**config.mk**
```make
export PLATFORM = ihp-sg13g2
export DESIGN_NAME = rx_deframer
export DESIGN_NICKNAME = d
export VERILOG_FILES = /design/src/rtl/phy_pkg.sv /design/src/rtl/descrambler.sv /design/src/rtl/rx_deframer.sv
export SDC_FILE = /design/constraint.sdc
export NUM_CORES = 1
export LEC_CHECK = 0
export BUFFER_PORTS_ARGS = -buffer_cell sg13g2_buf_2
export CAP_MARGIN = 40
export CORE_AREA = 20 20 200 149
export CTS_CLUSTER_DIAMETER = 30
export CTS_CLUSTER_SIZE = 7
export DETAILED_ROUTE_END_ITERATION = 10
export DIE_AREA = 0 0 220 169
export PLACE_DENSITY_LB_ADDON = 0.08
export SYNTH_ARGS = -nofsm -noshare
export SYNTH_HDL_FRONTEND = slang
export SYNTH_HIERARCHICAL = 1
export SYNTH_SLANG_ARGS = --single-unit
export TNS_END_PERCENT = 1
```
**constraint.sdc**
```tcl
create_clock -name Clock -period 1.8 [get_ports Clock]
set_input_delay 0.36 -clock Clock [delete_from_list [all_inputs] [get_ports Clock]]
set_output_delay 0.36 -clock Clock [all_outputs]
set_load 0.05 [all_outputs]
```
**src/rtl/phy_pkg.sv**
```systemverilog
// ----------------------------------------------------------------------------
// phy_pkg
// Shared 802.11 PHY definitions used by the transmit and receive paths:
//   - receive deframer state encoding
//   - default framing parameters (N_DBPS, preamble length, tail length)
//   - bit offsets of the 24-bit SIGNAL field. The field is held as a shift
//     word, so the first received bit sits at bit 23.
//   - scrambler polynomial x^7 + x^4 + 1 (taps shared with the TX scrambler)
//   - even-parity helper for the SIGNAL field
// ----------------------------------------------------------------------------
package phy_pkg;

    typedef enum logic [2:0] {
        ST_IDLE    = 3'd0,
        ST_HUNT    = 3'd1,
        ST_SIGNAL  = 3'd2,
        ST_SERVICE = 3'd3,
        ST_PSDU    = 3'd4,
        ST_TAIL    = 3'd5,
        ST_PAD     = 3'd6
    } rx_state_t;

    localparam int N_DBPS_DEF        = 24;
    localparam int PREAMBLE_BITS_DEF = 96;
    localparam int TAIL_BITS_DEF     = 6;

    localparam int SIGNAL_BITS  = 24;
    localparam int SERVICE_BITS = 16;
    // Leading SERVICE bits are all zero before scrambling, so they carry the seed
    localparam int SEED_BITS    = 7;

    // SIGNAL field layout inside the shift word (first received bit = 23)
    localparam int SIG_RATE_MSB = 23;
    localparam int SIG_RATE_LSB = 20;
    localparam int SIG_RSVD     = 19;
    localparam int SIG_LEN_MSB  = 18;
    localparam int SIG_LEN_LSB  = 7;
    localparam int SIG_PARITY   = 6;
    localparam int SIG_TAIL_MSB = 5;
    localparam int SIG_TAIL_LSB = 0;
    localparam int SIG_PAR_SPAN = SIG_RATE_MSB - SIG_PARITY + 1;

    // Scrambler polynomial x^7 + x^4 + 1
    localparam int SCR_WIDTH  = 7;
    localparam int SCR_TAP_HI = 7;
    localparam int SCR_TAP_LO = 4;

    // True when the covered bits (data plus parity bit) have even parity
    function automatic logic even_parity_ok(input logic [SIG_PAR_SPAN-1:0] bits_i);
        return ((^bits_i) == 1'b0);
    endfunction

endpackage

```
**src/rtl/descrambler.sv**
```systemverilog
// ----------------------------------------------------------------------------
// descrambler
// 7-bit additive descrambler for x^7 + x^4 + 1.
// The register holds the last seven sequence bits, with bit 0 the most recent.
// Each new sequence bit is x[n-7] ^ x[n-4].
//   Clock   in  : rising-edge clock
//   Reset   in  : asynchronous active-low reset
//   Load    in  : shift Seed_in straight into the register (seed recovery)
//   Seed_in in  : received bit used during seed recovery
//   Advance in  : shift the generated sequence bit into the register
//   Seq_bit out : current sequence bit to XOR with the received bit
// ----------------------------------------------------------------------------
module descrambler
    import phy_pkg::*;
(
    input  logic Clock,
    input  logic Reset,
    input  logic Load,
    input  logic Seed_in,
    input  logic Advance,
    output logic Seq_bit
);

    logic [SCR_WIDTH-1:0] lfsr_r;

    // Sequence bit is combinational so it can be applied to the bit being consumed
    assign Seq_bit = lfsr_r[SCR_TAP_HI-1] ^ lfsr_r[SCR_TAP_LO-1];

    // LFSR state: serial seed load takes priority over free-running advance
    always_ff @(posedge Clock or negedge Reset) begin
        if (!Reset) begin
            lfsr_r <= 7'd0;
        end else if (Load) begin
            lfsr_r <= {lfsr_r[SCR_WIDTH-2:0], Seed_in};
        end else if (Advance) begin
            lfsr_r <= {lfsr_r[SCR_WIDTH-2:0], Seq_bit};
        end else begin
            lfsr_r <= lfsr_r;
        end
    end

endmodule

```
**src/rtl/rx_deframer.sv**
```systemverilog
// ----------------------------------------------------------------------------
// rx_deframer
// Receive deframer for the 802.11 bit stream. The block:
//   - locks on the alternating preamble
//   - parses and checks the SIGNAL field
//   - recovers the scrambler seed from SERVICE
//   - descrambles the PSDU and assembles bytes
//   - discards the tail and pad bits, then reports the end of the frame
// Ports:
//   Clock, Reset (async active-low), Start (arm/abort)
//   In_valid/In_bit                       : serial input, gaps allowed
//   Rate[3:0], Length[11:0]               : last accepted SIGNAL contents
//   Signal_ok, Signal_err                 : SIGNAL verdict pulses
//   Data_valid/Data_bit                   : descrambled PSDU bit stream
//   Byte_valid/Data_byte                  : assembled byte, first bit in bit 0
//   Frame_done                            : pulse after the final DATA bit
//   Busy                                  : high in every state except IDLE
// ----------------------------------------------------------------------------
module rx_deframer
    import phy_pkg::*;
#(
    parameter int N_DBPS        = N_DBPS_DEF,
    parameter int PREAMBLE_BITS = PREAMBLE_BITS_DEF,
    parameter int TAIL_BITS     = TAIL_BITS_DEF
) (
    input  logic        Clock,
    input  logic        Reset,
    input  logic        Start,
    input  logic        In_valid,
    input  logic        In_bit,
    output logic [3:0]  Rate,
    output logic [11:0] Length,
    output logic        Signal_ok,
    output logic        Signal_err,
    output logic        Data_valid,
    output logic        Data_bit,
    output logic        Byte_valid,
    output logic [7:0]  Data_byte,
    output logic        Frame_done,
    output logic        Busy
);

    rx_state_t   state_r;
    rx_state_t   state_nxt_s;

    logic [6:0]  run_cnt_r;
    logic [6:0]  run_cnt_nxt_s;
    logic        run_match_s;
    logic        run_hit_s;

    logic [14:0] bit_cnt_r;
    logic [14:0] bit_cnt_inc_s;
    logic [14:0] psdu_last_s;
    logic        sig_last_s;
    logic        svc_last_s;
    logic        psdu_end_s;
    logic        tail_last_s;

    logic [7:0]  sym_cnt_r;
    logic [7:0]  sym_cnt_nxt_s;
    logic        sym_wrap_s;

    logic [22:0] sig_sr_r;
    logic [23:0] sig_word_s;
    logic        sig_good_s;

    logic [6:0]  byte_sr_r;
    logic        consume_s;
    logic        scr_load_s;
    logic        scr_adv_s;
    logic        seq_bit_s;
    logic        plain_bit_s;

    logic [3:0]  rate_r;
    logic [11:0] length_r;
    logic        signal_ok_r;
    logic        signal_err_r;
    logic        data_valid_r;
    logic        data_bit_r;
    logic        byte_valid_r;
    logic [7:0]  data_byte_r;
    logic        frame_done_r;
    logic        busy_r;

    descrambler u_descrambler (
        .Clock   (Clock),
        .Reset   (Reset),
        .Load    (scr_load_s),
        .Seed_in (In_bit),
        .Advance (scr_adv_s),
        .Seq_bit (seq_bit_s)
    );

    // Per-bit decode: consume qualifier, counter end points, SIGNAL check, descrambler controls
    always_comb begin
        // Start wins over a same-cycle input bit, which is then dropped
        consume_s     = In_valid & ~Start;

        // Expected preamble bit is 1 for an even run length (run starts with 1)
        run_match_s   = (In_bit != run_cnt_r[0]);
        if (run_match_s) begin
            run_cnt_nxt_s = run_cnt_r + 7'd1;
        end else begin
            run_cnt_nxt_s = {6'd0, In_bit};
        end
        run_hit_s     = run_match_s && (run_cnt_r == 7'(PREAMBLE_BITS - 1));

        bit_cnt_inc_s = bit_cnt_r + 15'd1;
        psdu_last_s   = {length_r, 3'b000} - 15'd1;
        sig_last_s    = (bit_cnt_r == 15'(SIGNAL_BITS - 1));
        svc_last_s    = (bit_cnt_r == 15'(SERVICE_BITS - 1));
        psdu_end_s    = (bit_cnt_r == psdu_last_s);
        tail_last_s   = (bit_cnt_r == 15'(TAIL_BITS - 1));

        // Symbol counter holds DATA bits consumed so far, mod N_DBPS
        sym_wrap_s    = (sym_cnt_r == 8'(N_DBPS - 1));
        if (sym_wrap_s) begin
            sym_cnt_nxt_s = 8'd0;
        end else begin
            sym_cnt_nxt_s = sym_cnt_r + 8'd1;
        end

        // Complete SIGNAL word as it would be after shifting in this bit
        sig_word_s    = {sig_sr_r, In_bit};
        sig_good_s    = (sig_word_s[SIG_RSVD] == 1'b0)
                     && even_parity_ok(sig_word_s[SIG_RATE_MSB:SIG_PARITY])
                     && (sig_word_s[SIG_TAIL_MSB:SIG_TAIL_LSB] == 6'd0)
                     && (sig_word_s[SIG_LEN_MSB:SIG_LEN_LSB] != 12'd0);

        scr_load_s    = consume_s && (state_r == ST_SERVICE)
                     && (bit_cnt_r < 15'(SEED_BITS));
        scr_adv_s     = consume_s
                     && (((state_r == ST_SERVICE) && (bit_cnt_r >= 15'(SEED_BITS)))
                         || (state_r == ST_PSDU) || (state_r == ST_TAIL));
        plain_bit_s   = In_bit ^ seq_bit_s;
    end

    // Next-state logic: the state only moves on consumed bits, or on Start
    always_comb begin
        state_nxt_s = state_r;
        if (Start) begin
            state_nxt_s = ST_HUNT;
        end else if (!In_valid) begin
            state_nxt_s = state_r;
        end else begin
            case (state_r)
                ST_IDLE: begin
                    state_nxt_s = ST_IDLE;
                end
                ST_HUNT: begin
                    if (run_hit_s) begin
                        state_nxt_s = ST_SIGNAL;
                    end else begin
                        state_nxt_s = ST_HUNT;
                    end
                end
                ST_SIGNAL: begin
                    if (!sig_last_s) begin
                        state_nxt_s = ST_SIGNAL;
                    end else if (sig_good_s) begin
                        state_nxt_s = ST_SERVICE;
                    end else begin
                        state_nxt_s = ST_HUNT;
                    end
                end
                ST_SERVICE: begin
                    if (svc_last_s) begin
                        state_nxt_s = ST_PSDU;
                    end else begin
                        state_nxt_s = ST_SERVICE;
                    end
                end
                ST_PSDU: begin
                    if (psdu_end_s) begin
                        state_nxt_s = ST_TAIL;
                    end else begin
                        state_nxt_s = ST_PSDU;
                    end
                end
                ST_TAIL: begin
                    // Skip PAD entirely when the tail already ends on a symbol boundary
                    if (!tail_last_s) begin
                        state_nxt_s = ST_TAIL;
                    end else if (sym_wrap_s) begin
                        state_nxt_s = ST_IDLE;
                    end else begin
                        state_nxt_s = ST_PAD;
                    end
                end
                ST_PAD: begin
                    if (sym_wrap_s) begin
                        state_nxt_s = ST_IDLE;
                    end else begin
                        state_nxt_s = ST_PAD;
                    end
                end
                default: begin
                    state_nxt_s = ST_IDLE;
                end
            endcase
        end
    end

    // FSM state register
    always_ff @(posedge Clock or negedge Reset) begin
        if (!Reset) begin
            state_r <= ST_IDLE;
        end else begin
            state_r <= state_nxt_s;
        end
    end

    // Datapath: counters, SIGNAL capture, byte assembly, registered outputs and pulses
    always_ff @(posedge Clock or negedge Reset) begin
        if (!Reset) begin
            run_cnt_r    <= 7'd0;
            bit_cnt_r    <= 15'd0;
            sym_cnt_r    <= 8'd0;
            sig_sr_r     <= 23'd0;
            byte_sr_r    <= 7'd0;
            rate_r       <= 4'd0;
            length_r     <= 12'd0;
            signal_ok_r  <= 1'b0;
            signal_err_r <= 1'b0;
            data_valid_r <= 1'b0;
            data_bit_r   <= 1'b0;
            byte_valid_r <= 1'b0;
            data_byte_r  <= 8'd0;
            frame_done_r <= 1'b0;
            busy_r       <= 1'b0;
        end else begin
            // Pulses are single-cycle irrespective of In_valid
            signal_ok_r  <= 1'b0;
            signal_err_r <= 1'b0;
            data_valid_r <= 1'b0;
            byte_valid_r <= 1'b0;
            frame_done_r <= 1'b0;
            busy_r       <= (state_nxt_s != ST_IDLE);

            if (Start) begin
                // Abort: clear every counter; Rate/Length are kept
                run_cnt_r <= 7'd0;
                bit_cnt_r <= 15'd0;
                sym_cnt_r <= 8'd0;
                sig_sr_r  <= 23'd0;
                byte_sr_r <= 7'd0;
            end else if (In_valid) begin
                case (state_r)
                    ST_IDLE: begin
                        run_cnt_r <= 7'd0;
                    end
                    ST_HUNT: begin
                        bit_cnt_r <= 15'd0;
                        if (run_hit_s) begin
                            run_cnt_r <= 7'd0;
                        end else begin
                            run_cnt_r <= run_cnt_nxt_s;
                        end
                    end
                    ST_SIGNAL: begin
                        sig_sr_r <= sig_word_s[22:0];
                        if (sig_last_s) begin
                            bit_cnt_r <= 15'd0;
                            sym_cnt_r <= 8'd0;
                            run_cnt_r <= 7'd0;
                            if (sig_good_s) begin
                                rate_r      <= sig_word_s[SIG_RATE_MSB:SIG_RATE_LSB];
                                length_r    <= sig_word_s[SIG_LEN_MSB:SIG_LEN_LSB];
                                signal_ok_r <= 1'b1;
                            end else begin
                                signal_err_r <= 1'b1;
                            end
                        end else begin
                            bit_cnt_r <= bit_cnt_inc_s;
                        end
                    end
                    ST_SERVICE: begin
                        sym_cnt_r <= sym_cnt_nxt_s;
                        if (svc_last_s) begin
                            bit_cnt_r <= 15'd0;
                        end else begin
                            bit_cnt_r <= bit_cnt_inc_s;
                        end
                    end
                    ST_PSDU: begin
                        sym_cnt_r    <= sym_cnt_nxt_s;
                        data_valid_r <= 1'b1;
                        data_bit_r   <= plain_bit_s;
                        // Bytes fill from bit 0 upward: new bits enter at the top
                        byte_sr_r    <= {plain_bit_s, byte_sr_r[6:1]};
                        if (bit_cnt_r[2:0] == 3'd7) begin
                            byte_valid_r <= 1'b1;
                            data_byte_r  <= {plain_bit_s, byte_sr_r};
                        end
                        if (psdu_end_s) begin
                            bit_cnt_r <= 15'd0;
                        end else begin
                            bit_cnt_r <= bit_cnt_inc_s;
                        end
                    end
                    ST_TAIL: begin
                        sym_cnt_r <= sym_cnt_nxt_s;
                        if (tail_last_s) begin
                            bit_cnt_r    <= 15'd0;
                            frame_done_r <= sym_wrap_s;
                        end else begin
                            bit_cnt_r <= bit_cnt_inc_s;
                        end
                    end
                    ST_PAD: begin
                        sym_cnt_r    <= sym_cnt_nxt_s;
                        frame_done_r <= sym_wrap_s;
                    end
                    default: begin
                        run_cnt_r <= 7'd0;
                    end
                endcase
            end
        end
    end

    assign Rate       = rate_r;
    assign Length     = length_r;
    assign Signal_ok  = signal_ok_r;
    assign Signal_err = signal_err_r;
    assign Data_valid = data_valid_r;
    assign Data_bit   = data_bit_r;
    assign Byte_valid = byte_valid_r;
    assign Data_byte  = data_byte_r;
    assign Frame_done = frame_done_r;
    assign Busy       = busy_r;

endmodule

```
-- Word-level counts from Yosys, hierarchy flattened
Cells that the tools add are included.
- register bits: 101
- logic and storage cells: 131
- output and inout port bits: 31
- equal/unequal tests: 16
- mux-type cells: 57
- $add $sub $neg: 4
- magnitude comparators: 2
- reduce and logical (&&, ||, !) cells: 29
- bitwise logic cells: 6
- operators with widths (kind ; count):
    2-to-1 mux 15 bit ; 6
    case mux 15 bit (5 select lines) ; 1
    2-to-1 mux 7 bit ; 10
    2-to-1 mux 23 bit ; 3
    2-to-1 mux 8 bit ; 4
    2-to-1 mux 1 bit ; 21
    case mux 7 bit (3 select lines) ; 1
    case mux 3 bit (6 select lines) ; 1
    parity 18 bit ; 1
    case mux 8 bit (2 select lines) ; 1
    adder 15 x 1 -> 15 bit, second input constant ; 1
    equality test 15 bit ; 1
    equality test 15 x 3 -> 1 bit, second input constant ; 1
    equality test 15 x 4 -> 1 bit, second input constant ; 1
    equality test 15 x 5 -> 1 bit, second input constant ; 1
    greater-or-equal comparator 15 x 3 -> 1 bit, second input constant ; 1
    less-than comparator 15 x 3 -> 1 bit, second input constant ; 1
    2-to-1 mux 3 bit ; 5
    subtractor 15 x 1 -> 15 bit, second input constant ; 1
    equality test 3 bit, second input constant ; 4
    nonzero test 12 bit ; 1
    AND reduction 3 bit ; 3
    adder 8 x 1 -> 8 bit, second input constant ; 1
    equality test 8 x 5 -> 1 bit, second input constant ; 1
    22 further kinds ; 42

-- Logic depth before layout (Yosys ltp)
Gate-level depths: netlist of the first run.
- depth after elaboration: 11
- gate-level depth with buffers: 12
- gate-level depth less buffers: 7

-- Cells and area by module
Netlist of the first run, hierarchy kept.
- modules (own cells, without submodules) (module ; sequential area each (um2) ; instances ; cells an instance ; area each (um2)):
    rx_deframer ; 4604.9 ; 1 ; 558 ; 9515.3
    descrambler ; 342.9 ; 1 ; 18 ; 508.0

-- Worst setup path after synthesis of the first run
OpenSTA, ideal clock, no wires.
- path type: reg-to-reg
- start point: register length_r[0], in the netlist Length[0]
- end point: register bit_cnt_r[12]
- buffers on the path: 1
- data arrival time: 1553 ps
- cell stages (with the launch flop): 9
- path slack: 120 ps
- data required time: 1674 ps
- setup time: 126 ps
- cells stage by stage: dfrbpq_1 or4_1 buf_4 nor4_1 mux2_1 nor4_2 nand4_1 a21oi_2 nor3_1
- word-level cells in the longest chain between the ends: 6
- ends and longest elaborated chain (element ; line ; text):
    start, declared ; rx_deframer.sv:75 ; logic [11:0] length_r;
    start signal, assigned ; rx_deframer.sv:268 ; length_r <= sig_word_s[SIG_LEN_MSB:SIG_LEN_LSB];
    subtractor 15 x 1 -> 15 bit ; rx_deframer.sv:109 ; psdu_last_s = {length_r, 3'b000} - 15'd1;
    equality test 15 bit ; rx_deframer.sv:112 ; psdu_end_s = (bit_cnt_r == psdu_last_s);
    2-to-1 mux 15 bit ; rx_deframer.sv:295 ; if (psdu_end_s) begin
    case mux 15 bit (5 select lines) ; rx_deframer.sv:248 ; case (state_r)
    2-to-1 mux 15 bit ; rx_deframer.sv:247 ; end else if (In_valid) begin
    2-to-1 mux 15 bit ; rx_deframer.sv:240 ; if (Start) begin
    end signal, assigned ; rx_deframer.sv:274 ; bit_cnt_r <= bit_cnt_inc_s;
    end signal, assigned ; rx_deframer.sv:298 ; bit_cnt_r <= bit_cnt_inc_s;
    end signal, assigned ; rx_deframer.sv:307 ; bit_cnt_r <= bit_cnt_inc_s;
    end, declared ; rx_deframer.sv:51 ; logic [14:0] bit_cnt_r;
No other way between the ends. The select of a mux whose other input is x is not followed.
A chain may end at the register's enable or synchronous reset.

-- Worst setup path after layout of the first run
- start point: register length_r[2], in the netlist Length[2]
- end point: register bit_cnt_r[10]
Same word-level chain as after synthesis.

==> impl_results.md, run 1 <==
* Outcome: finished with violations
* Failing checks: fanout limit
* Hold EP: sym_cnt_r[4]
* Die ar. at 0.0372 mm^2
* Final setup margin at 0.139 ns
* Worst-margin pin slew at 0.348 ns
* Number of synthesized register bits at 101
* DR pass1 iterations at 4
* Max cap viols at 0
* DP Worst Slack at 0.0156 ns
* ANT nets after route at 0
* Crit path required time at 1.97 ns
* Core Util, Final at 49.5%
* Syn_nets at 581
* Sink Count at 101
* Vias per cell at 6.62
* Unique masters post-synth at 35
* Share of cells above drive strength 1 at 11.4%
* CTS tree: done
* IO buf count at 35
* Max-slew headroom at 86.1%
* Hold slack at 0.302 ns
* Reg2reg end: bit_cnt_r[10]
* Pwr Density at 491 mW/mm^2
* Fin. Hold Viols at 0
* Sw Ratio at 16.4%
* Worst setup startpoint: Length[2]
* Logic gate share of total power at 5.1%
* Most frequent cells in the layout: dfrbpq_1, buf_1, inv_1, o21ai_1, buf_2
* Initial DRC Count at 190
* CP max FO at 8
* Area contributors post-synth: dfrbpq_1, mux2_1, o21ai_1
* H-tree depth at 4
* Worst Hold Class: reg2reg
* Clock share of power at 37.2%
* Synthesis Warnings at 4
* Clock latency on the worst-skew pair at 0.29 ns
* Clock skew at 0.00498 ns
* Min-delay src: sym_cnt_r[4]
* Initial Util at 44.8%
* Syn-to-layout area delta at 10.7%
* Sequential cell fraction of total power at 57.7%
* Die H at 169 um
* Final setup TNS at 0 ns
* Filler cell count at 1,295
* Area leader, netlist: dfrbpq_1
* Gp weighted congestion at 0.505
* CTS Hold Bufs at 0
* Initial antenna violation count at 0
* Vias in the first global route at 4,369
* Top-area cell type share of the netlist area at 49.4%
* Final Max Slew Viols at 0
* Critical path arrival at 1.83 ns
* Cell Rows at 33
* P_sw at 0.892 mW
* Total GRT Usage at 6.48%
* Drt total wl at 17,700 um
* Multi-input gate area at 0.00429 mm^2
* Register-to-Register Path Depth at 8
* Non-filler cells, final at 656
* RSZ-0062 raised after global routing: no
* Avg Cell Area, Syn at 17.4 um^2
* F_max at 602 MHz
* Synth Instances at 576
* Final Setup Violations at 0
* Commonest non-fill, non-tap cell in the layout: dfrbpq_1
* Clk slew on worst S/H paths at 0.03 ns
* Dpl cell area at 0.0103 mm^2
* Final net count at 652
* Hold depth at 2
* Pins over their fanout limit at 1
* Pin count of the biggest net entering global routing at 17
* Total CTS buffers at 17
* HPWL after DPL at 13,600 um
* Cells after DPL at 628
* Post-route cell area at 0.0111 mm^2
* WL/cell at 27.0 um
* Fin crit share at 92.3%
* Leakage at 766 nW
* Crit path launch type: flip-flop
* Fin crit period at 1.66 ns
* Vias at 4,340
* Critical path class: reg2reg
* Total power at 5.45 mW
* Diodes inserted at 0
* Peak supply drop at 6.43 mV
* Sequential element share of the synthesized area at 49.4%
* # Taps at 0
* Core area at 0.0224 mm^2
* Boundary Pins at 36
* Post-route DRC at 0
* Global route overflow at 0
* CP endpoint kind: flip-flop
* Internal at 4.56 mW
* Die Wd at 220 um
* First-pass GRT wire length at 28,100 um
* Reg area at 0.00495 mm^2
* R2r setup slk at 0.14 ns
* Post-synthesis cell area at 0.0100 mm^2
* Worst flop-to-flop path startpoint: Length[2]
* Root Driver: buf_8
* Max clock buf depth at 2
routing by layer:
layer / GRT usage, % / wire length [um] / part of all wire, % / vias to the layer above
Metal1: - / - / - / 2244
Metal2: 14.9 / 8550 / 48 / 2036
Metal3: 11.4 / 8850 / 50 / 60
Metal4: 0 / 328 / 1.9 / 0
Metal5: 0 / 0 / 0 / -
kinds of logic after synthesis:
| group | Yosys count | synth area share [%] |
|---|---|---|
| AO/OA/AOI/OAI | 115 | 11.9 |
| XOR/XNOR | 40 | 5.79 |
| buffers and inverters | 93 | 7.89 |
| flip-flops | 101 | 49.4 |
| multiplexers | 34 | 6.15 |
| AND/OR/NAND/NOR | 193 | 18.9 |
power groups by stage:
stage / registers, mW / clock network (mW) / logic, mW
floorplan: 3.17 / 0 / 0.182
global placement: 3.17 / 0 / 0.273
detailed placement: 3.17 / 0 / 0.278
CTS: 3.14 / 2.06 / 0.279
global route: 3.15 / 2.14 / 0.309
finish: 3.14 / 2.03 / 0.279
final cells by class:
type | count | area share, %
clock buffer | 17 | 6.76
timing repair buffer | 99 | 7.18
clock inverter | 11 | 0.540
multi-input combinational | 382 | 38.6
inverter | 46 | 2.29
sequential | 101 | 44.6
state kept, by name (all words and copies together), names as in the netlist:
name	flops
Byte_valid	1
Frame_done	1
sym_cnt_r	8
bit_cnt_r	15
Rate	4
run_cnt_r	7
Data_bit	1
Data_valid	1
Length	12
Busy	1
Data_byte	8
Signal_ok	1
byte_sr_r	7
Signal_err	1
sig_sr_r	23
u_descrambler/lfsr_r	7
state_r	3
repair_timing:
item                                    4_1_cts  5_1_grt
gates resized for setup                       0        1
setup buffers                                 0        0
endpoints found under the setup margin        0        8
cells in the mapped netlist:
master	instances
and4_1	8
nor4_2	3
a22oi_1	34
nor4_1	13
or4_1	9
a221oi_1	4
xor2_1	18
buf_2	18
nand2b_2	1
nand3_1	12
inv_1	44
or3_1	3
nor2_2	2
nand2b_1	13
buf_1	14
buf_4	9
nor2b_1	10
a21o_1	9
nand3b_1	10
mux2_1	34
o21ai_1	45
dfrbpq_1	101
nor2_1	29
and2_1	6
nand4_1	12
nand2_1	31
nor3_1	20
and3_1	4
buf_8	6
nor3_2	1
xnor2_1	22
a21oi_1	17
or2_1	6
a21oi_2	6
inv_2	2
how the worst max path moves through the flow:
stage,endpoint,cells past startpoint
finish,bit_cnt_r[10],8
global route,bit_cnt_r[4],7
CTS,bit_cnt_r[10],8
detailed placement,Length[7],9
global placement,Length[4],9
floorplan,bit_cnt_r[12],8
worst max-delay path: stages, from the launching register on:
cell and delay (ns):
dfrbpq_1 0.22, or4_1 0.22, nor4_1 0.21, mux2_1 0.22, nor4_2 0.20, nand4_1 0.15, a21oi_2 0.12, buf_2 0.15
nor3_1 0.06
(Power assumes the default switching activity.)
==> inputs of run 2 (changes only) <==
--- a/config.mk
+++ b/config.mk
@@ -7,14 +7,13 @@
 export LEC_CHECK = 0
 export BUFFER_PORTS_ARGS = -buffer_cell sg13g2_buf_2
 export CAP_MARGIN = 40
-export CORE_AREA = 20 20 200 149
+export CORE_AREA = 20 20 198 148
 export CTS_CLUSTER_DIAMETER = 30
 export CTS_CLUSTER_SIZE = 7
 export DETAILED_ROUTE_END_ITERATION = 10
-export DIE_AREA = 0 0 220 169
+export DIE_AREA = 0 0 218 168
 export PLACE_DENSITY_LB_ADDON = 0.08
 export SYNTH_ARGS = -nofsm -noshare
 export SYNTH_HDL_FRONTEND = slang
-export SYNTH_HIERARCHICAL = 1
 export SYNTH_SLANG_ARGS = --single-unit
 export TNS_END_PERCENT = 1
==> run 2 against run 1 <==
Critical path depth stayed put. Die area is 1.5% lower. The flow still finishes with violations (fanout limit). Non-clock buffer count is 2 higher. Clock skew is 0.0045 ns higher. Area after synthesis is 1.6% lower. Highest routed layer unchanged. Cell count is 0.46% lower. Largest cell class unchanged.
==> impl_results.md, run 2 <==
* Pin count of the biggest net entering global routing at 17
* Core area at 0.0222 mm^2
* Failing checks: fanout limit
* Drt total wl at 18,100 um
* Global route overflow at 0
* Most common cell on crit path: nor4_1
* Internal at 4.48 mW
* # resized after CTS at 0
* Largest register by flop count: sig_sr_r
* Crit path launch type: flip-flop
* DR pass1 iterations at 4
* Sequential element share of the synthesized area at 50.2%
* Count leader, synth: dfrbpq_1
* Crit path required time at 1.98 ns
* Clock share of power at 38.4%
* Synthesis Warnings at 1
* Fin crit period at 1.66 ns
* CTS tree: done
* Syn_nets at 569
* Initial antenna violation count at 0
* Post-route DRC at 0
* Most frequent cells after synthesis: dfrbpq_1, inv_1, mux2_1, nand2_1, a22oi_1
* Avg Cell Area, Syn at 17.5 um^2
* # Taps at 0
* Dpl cell area at 0.0103 mm^2
* Slowest stage cell, crit path: or4_1
* Final Max Slew Viols at 0
* Pwr Density at 477 mW/mm^2
* Pins over their fanout limit at 1
* Largest stage delay on the critical path at 0.29 ns
* Filler cell count at 1,248
* Area contributors post-synth: dfrbpq_1, mux2_1, xnor2_1
* CP max FO at 6
* Fin. Hold Viols at 0
* H-tree depth at 4
* Clock latency on the worst-skew pair at 0.30 ns
* Final setup TNS at 0 ns
* Die Wd at 218 um
* Share of cells above drive strength 1 at 10.9%
* Critical path class: reg2reg
* WP buf/inv at 1
* Die H at 168 um
* Vias in the first global route at 4,396
* ANT nets after route at 0
* Worst-margin pin slew at 0.388 ns
* Cell Rows at 33
* Sw Ratio at 15.4%
* Fin crit share at 92.1%
* Clock skew at 0.00944 ns
* Unique masters post-synth at 33
* Xor/xnor share of the synthesized area at 5.59%
* Final net count at 649
* Worst Hold Class: reg2reg
* Total number of cells along the worst setup path at 8
* P_sw at 0.815 mW
* Hold depth at 2
* CTS Hold Bufs at 0
* Simple-Gate Fraction of Synth Area at 20.3%
* F_max at 603 MHz
* Critical path arrival at 1.84 ns
* Post-route cell area at 0.0111 mm^2
* Total GRT Usage at 6.73%
* CP delay by family, top: simple AND/OR/NAND/NOR gates
* Crit-path cells: or4_1 -> nor4_1 -> nor4_1 -> nor4_2 -> nand4_1 -> a21oi_2 -> buf_1 -> nor3_1
* Initial DRC Count at 192
* Synth Instances at 564
* Number of synthesized register bits at 101
* Sink Count at 101
* Total power at 5.30 mW
* Leakage at 753 nW
* First-pass GRT wire length at 28,700 um
* Boundary Pins at 36
* Commonest non-fill, non-tap cell in the layout: dfrbpq_1
* Final Setup Violations at 0
* Gp weighted congestion at 0.483
* Diodes inserted at 0
* Register-to-Register Path Depth at 8
* Max reg flops at 23
* Root Driver: buf_8
* Peak supply drop at 7.70 mV
* Post-synthesis mux area share at 6.81%
* Max-slew headroom at 84.5%
* WL/cell at 27.7 um
* IO buf count at 35
* Dominant synthesized flop cell: dfrbpq_1
* Syn-to-layout area delta at 12.7%
* Post-synthesis cell area at 0.00986 mm^2
* Most frequent cells in the layout: dfrbpq_1, buf_1, inv_1, buf_2
* Top-area cell type share of the netlist area at 50.2%
* Max clock buf depth at 2
* Post-synthesis compound-gate area fraction at 10.8%
* Die ar. at 0.0366 mm^2
* Sequential cell fraction of total power at 58.4%
* Clk slew on worst S/H paths at 0.03 ns
* RSZ-0062 raised after global routing: yes
* HPWL after DPL at 13,900 um
* Initial Util at 44.5%
* CP endpoint kind: flip-flop
* Area leader, netlist: dfrbpq_1
* Total CTS buffers at 17
* Vias per cell at 6.50
* Max cap viols at 0
* Vias at 4,244
* Largest family of logic cells by synthesized area: simple AND/OR/NAND/NOR gates
* Outcome: finished with violations
* Logic gate share of total power at 3.3%
-- run 2: metal layers --
| metal | global-route usage [%] | vias up | wire length, um |
|---|---|---|---|
| Metal2 | 15.4 | 1936 | 9060 |
| Metal3 | 11.9 | 69 | 8770 |
| Metal1 | - | 2239 | - |
| Metal5 | 0 | - | 0 |
| Metal4 | 0 | 0 | 286 |
-- run 2: kinds of logic after synthesis --
kind of cell	Yosys count
simple gates	203
flops	101
compound gates	100
buf+inv	85
xor+xnor	38
mux	37
-- run 2: layout make-up --
type	instances	area, um^2	share of cell area (%)
flip-flops and latches	101	4950	44.5
multi-input cells	378	4290	38.6
repair buffers	101	826	7.42
clock buffers	17	749	6.74
inverters	45	245	2.20
clock inverters	11	59.9	0.539
-- run 2: repair_timing --
item | CTS | global route
hold endpoints to repair | 0 | 0
setup buffers | 0 | 6
setup endpoints to repair | 0 | 9
-- run 2: worst min-delay path, delay by kind of cell, from the launching register on --
kind	cells	cell delay [ns]
flip-flops	1	0.18
buffers and inverters	1	0.03
AO/OA/AOI/OAI	1	0.06
-- run 2: power groups by stage --
| stage | Clock, mW | Combinational [mW] | Sequential, mW |
|---|---|---|---|
| final | 2.03 | 0.174 | 3.09 |
| after CTS | 2.07 | 0.172 | 3.09 |
| after global placement | 0 | 0.168 | 3.12 |
| after floorplan | 0 | 0.0999 | 3.12 |
| after detailed placement | 0 | 0.171 | 3.12 |
| after global routing | 2.15 | 0.192 | 3.09 |
-- run 2: path summary, 6_finish.rpt --
check / endpoint / start / slack (ns)
worst max-delay path: bit_cnt_r[8] / Length[3] / 0.14
worst min-delay path: byte_sr_r[0] / byte_sr_r[0] / 0.31
worst max register to register: bit_cnt_r[8] / Length[3] / 0.14
worst min register to register: byte_sr_r[0] / byte_sr_r[0] / 0.31
max in group asynchronous: bit_cnt_r[7] / Reset / 1.00
min in group asynchronous: Length[7] / Reset / 0.33
-- run 2: stage by stage --
step	worst slack, ns	hold WS [ns]	utilization, %	cells
final	0.142	0.310	50.2	653
after detailed placement	0.0842	0.299	46.3	619
after CTS	0.0811	0.306	50.0	647
after global placement	0.148	0.293	46.3	619
after global routing	-0.0219	0.317	50.2	653
after floorplan	0.127	0.277	-	564
==> inputs of run 3 (changes only) <==
--- a/config.mk
+++ b/config.mk
@@ -7,11 +7,11 @@
 export LEC_CHECK = 0
 export BUFFER_PORTS_ARGS = -buffer_cell sg13g2_buf_2
 export CAP_MARGIN = 40
-export CORE_AREA = 20 20 198 148
+export CORE_AREA = 20 20 238 176
 export CTS_CLUSTER_DIAMETER = 30
 export CTS_CLUSTER_SIZE = 7
 export DETAILED_ROUTE_END_ITERATION = 10
-export DIE_AREA = 0 0 218 168
+export DIE_AREA = 0 0 258 196
 export PLACE_DENSITY_LB_ADDON = 0.08
 export SYNTH_ARGS = -nofsm -noshare
 export SYNTH_HDL_FRONTEND = slang
==> run 3 against run 2 <==
The run still ends with fanout limit unresolved. Global-route usage fell by 1.5 points. Maximum frequency fell by 1.7%. Hold slack got worse by 0.0041 ns. Clock power barely moved. Sequential power barely moved. First-iteration DRC count rose by 7.3%. Combinational power rose by 4%. Highest routed layer is now Metal5. Critical path type unchanged. Clock skew fell by 0.0032 ns. Largest cell class unchanged. Clock-buffer cell count did not move.
==> impl_results.md, run 3 (synthesized netlist as in run 2, its figures left out) <==
* Fin crit share at 93.7%
* Clock latency on the worst-skew pair at 0.30 ns
* HPWL after DPL at 15,300 um
* Commonest non-fill, non-tap cell in the layout: dfrbpq_1
* First-pass GRT wire length at 30,900 um
* Max reg flops at 23
* Pwr Density at 471 mW/mm^2
* Core area at 0.0329 mm^2
* Critical path arrival at 1.85 ns
* Final Max Slew Viols at 0
* Syn-to-layout area delta at 14.5%
* Failing checks: fanout limit
* Outcome: finished with violations
* Share of cells above drive strength 1 at 11.6%
* RSZ-0062 raised after global routing: yes
* Core Util, Final at 34.3%
* H-tree depth at 4
* Max-slew headroom at 84.0%
* # Taps at 0
* CP max FO at 8
* Final setup TNS at 0 ns
* Crit path launch type: flip-flop
* Vias per cell at 6.56
* Sink Count at 101
* Crit path required time at 1.97 ns
* Vias in the first global route at 4,634
* Largest register by flop count: sig_sr_r
* Total power at 5.32 mW
* Diodes inserted at 0
* F_max at 593 MHz
* Global route overflow at 0
* Clk slew on worst S/H paths at 0.03 ns
* Boundary Pins at 36
* DR pass1 iterations at 4
* Leakage at 1410 nW
* Max cap viols at 0
* Fin. Hold Viols at 0
* Initial DRC Count at 206
* Initial antenna violation count at 0
* Drt total wl at 19,600 um
* Post-route DRC at 0
* Peak supply drop at 5.11 mV
* Final Setup Violations at 0
* Die Wd at 258 um
* IO buf count at 35
* Total CTS buffers at 17
* Pins over their fanout limit at 1
* CP endpoint kind: flip-flop
* Pin count of the biggest net entering global routing at 17
* Final net count at 669
* Clock skew at 0.00621 ns
* WL/cell at 29.2 um
* Initial Util at 30.0%
* Root Driver: buf_8
* Metal3 WL post-DR at 9710 um
* Die ar. at 0.0506 mm^2
* Total GRT Usage at 5.28%
* Critical path class: reg2reg
* Fin crit period at 1.69 ns
* CTS tree: done
* Gp weighted congestion at 0.469
* Cell Rows at 40
* Max clock buf depth at 2
* ANT nets after route at 0
* Worst-margin pin slew at 0.400 ns
* Most frequent cells in the layout: dfrbpq_1, buf_1, inv_1, buf_2
* Worst Hold Class: reg2reg
* Die H at 196 um
* Vias at 4,418
* Wl on Metal2 at 9370 um
* Metal4 wire length at 509 um
run 3: worst paths after layout:
| kind | startpoint | end | slack, ns | depth (start not counted) |
|---|---|---|---|---|
| min | byte_sr_r[0] | byte_sr_r[0] | 0.31 | 2 |
| max in group asynchronous | Reset | sig_sr_r[9] | 0.94 | 3 |
| max reg2reg | bit_cnt_r[12] | sym_cnt_r[7] | 0.11 | 8 |
| min in group asynchronous | Reset | run_cnt_r[4] | 0.32 | 1 |
| min reg2reg | byte_sr_r[0] | byte_sr_r[0] | 0.31 | 2 |
| max | bit_cnt_r[12] | sym_cnt_r[7] | 0.11 | 8 |
run 3: layout make-up:
cell class / instances / area (um^2)
multi-input cells: 378 / 4290
clock buffers: 17 / 749
flip-flops and latches: 101 / 4950
repair buffers: 121 / 994
clock inverters: 11 / 59.9
fillers: 2109 / 21600
inverters: 45 / 245
run 3: power by group:
group          internal, mW  total, mW  switching, mW
Combinational        0.0616      0.181          0.120
Sequential             3.08       3.09         0.0164
Clock                  1.35       2.05          0.698
run 3: critical path, cell delays in order, from the launching register on:
cell      delay (ns)
dfrbpq_1        0.18
nor4_1          0.36
nand2_1         0.25
o21ai_1         0.14
a21o_1          0.15
a21oi_2         0.12
buf_4           0.13
or3_1           0.15
a21oi_1         0.07
run 3: through the flow:
step,setup WS [ns],std cells,hold WS [ns],area (um^2)
2_1_floorplan,0.127,564,0.277,9860
3_3_place_gp,0.0912,639,0.292,10400
3_5_place_dp,0.0666,639,0.292,10400
4_1_cts,0.0670,667,0.293,11200
5_1_grt,-0.0370,673,0.303,11300
6_report,0.113,673,0.305,11300
run 3: per-layer routing:
metal | global-route usage (%) | share of wire, % | vias to the layer above
Metal1 | - | - | 2283
Metal2 | 11.5 | 48 | 2051
Metal3 | 9.69 | 50 | 81
Metal4 | 0.0511 | 2.6 | 3
Metal5 | 0 | 0.16 | -
run 3: repair_timing:
item                                    in CTS  in global routing
hold buffers                                 0                  0
endpoints found under the hold margin        0                  0
setup buffers                                0                  6
resized for setup                            0                  2
endpoints found under the setup margin       0                 24
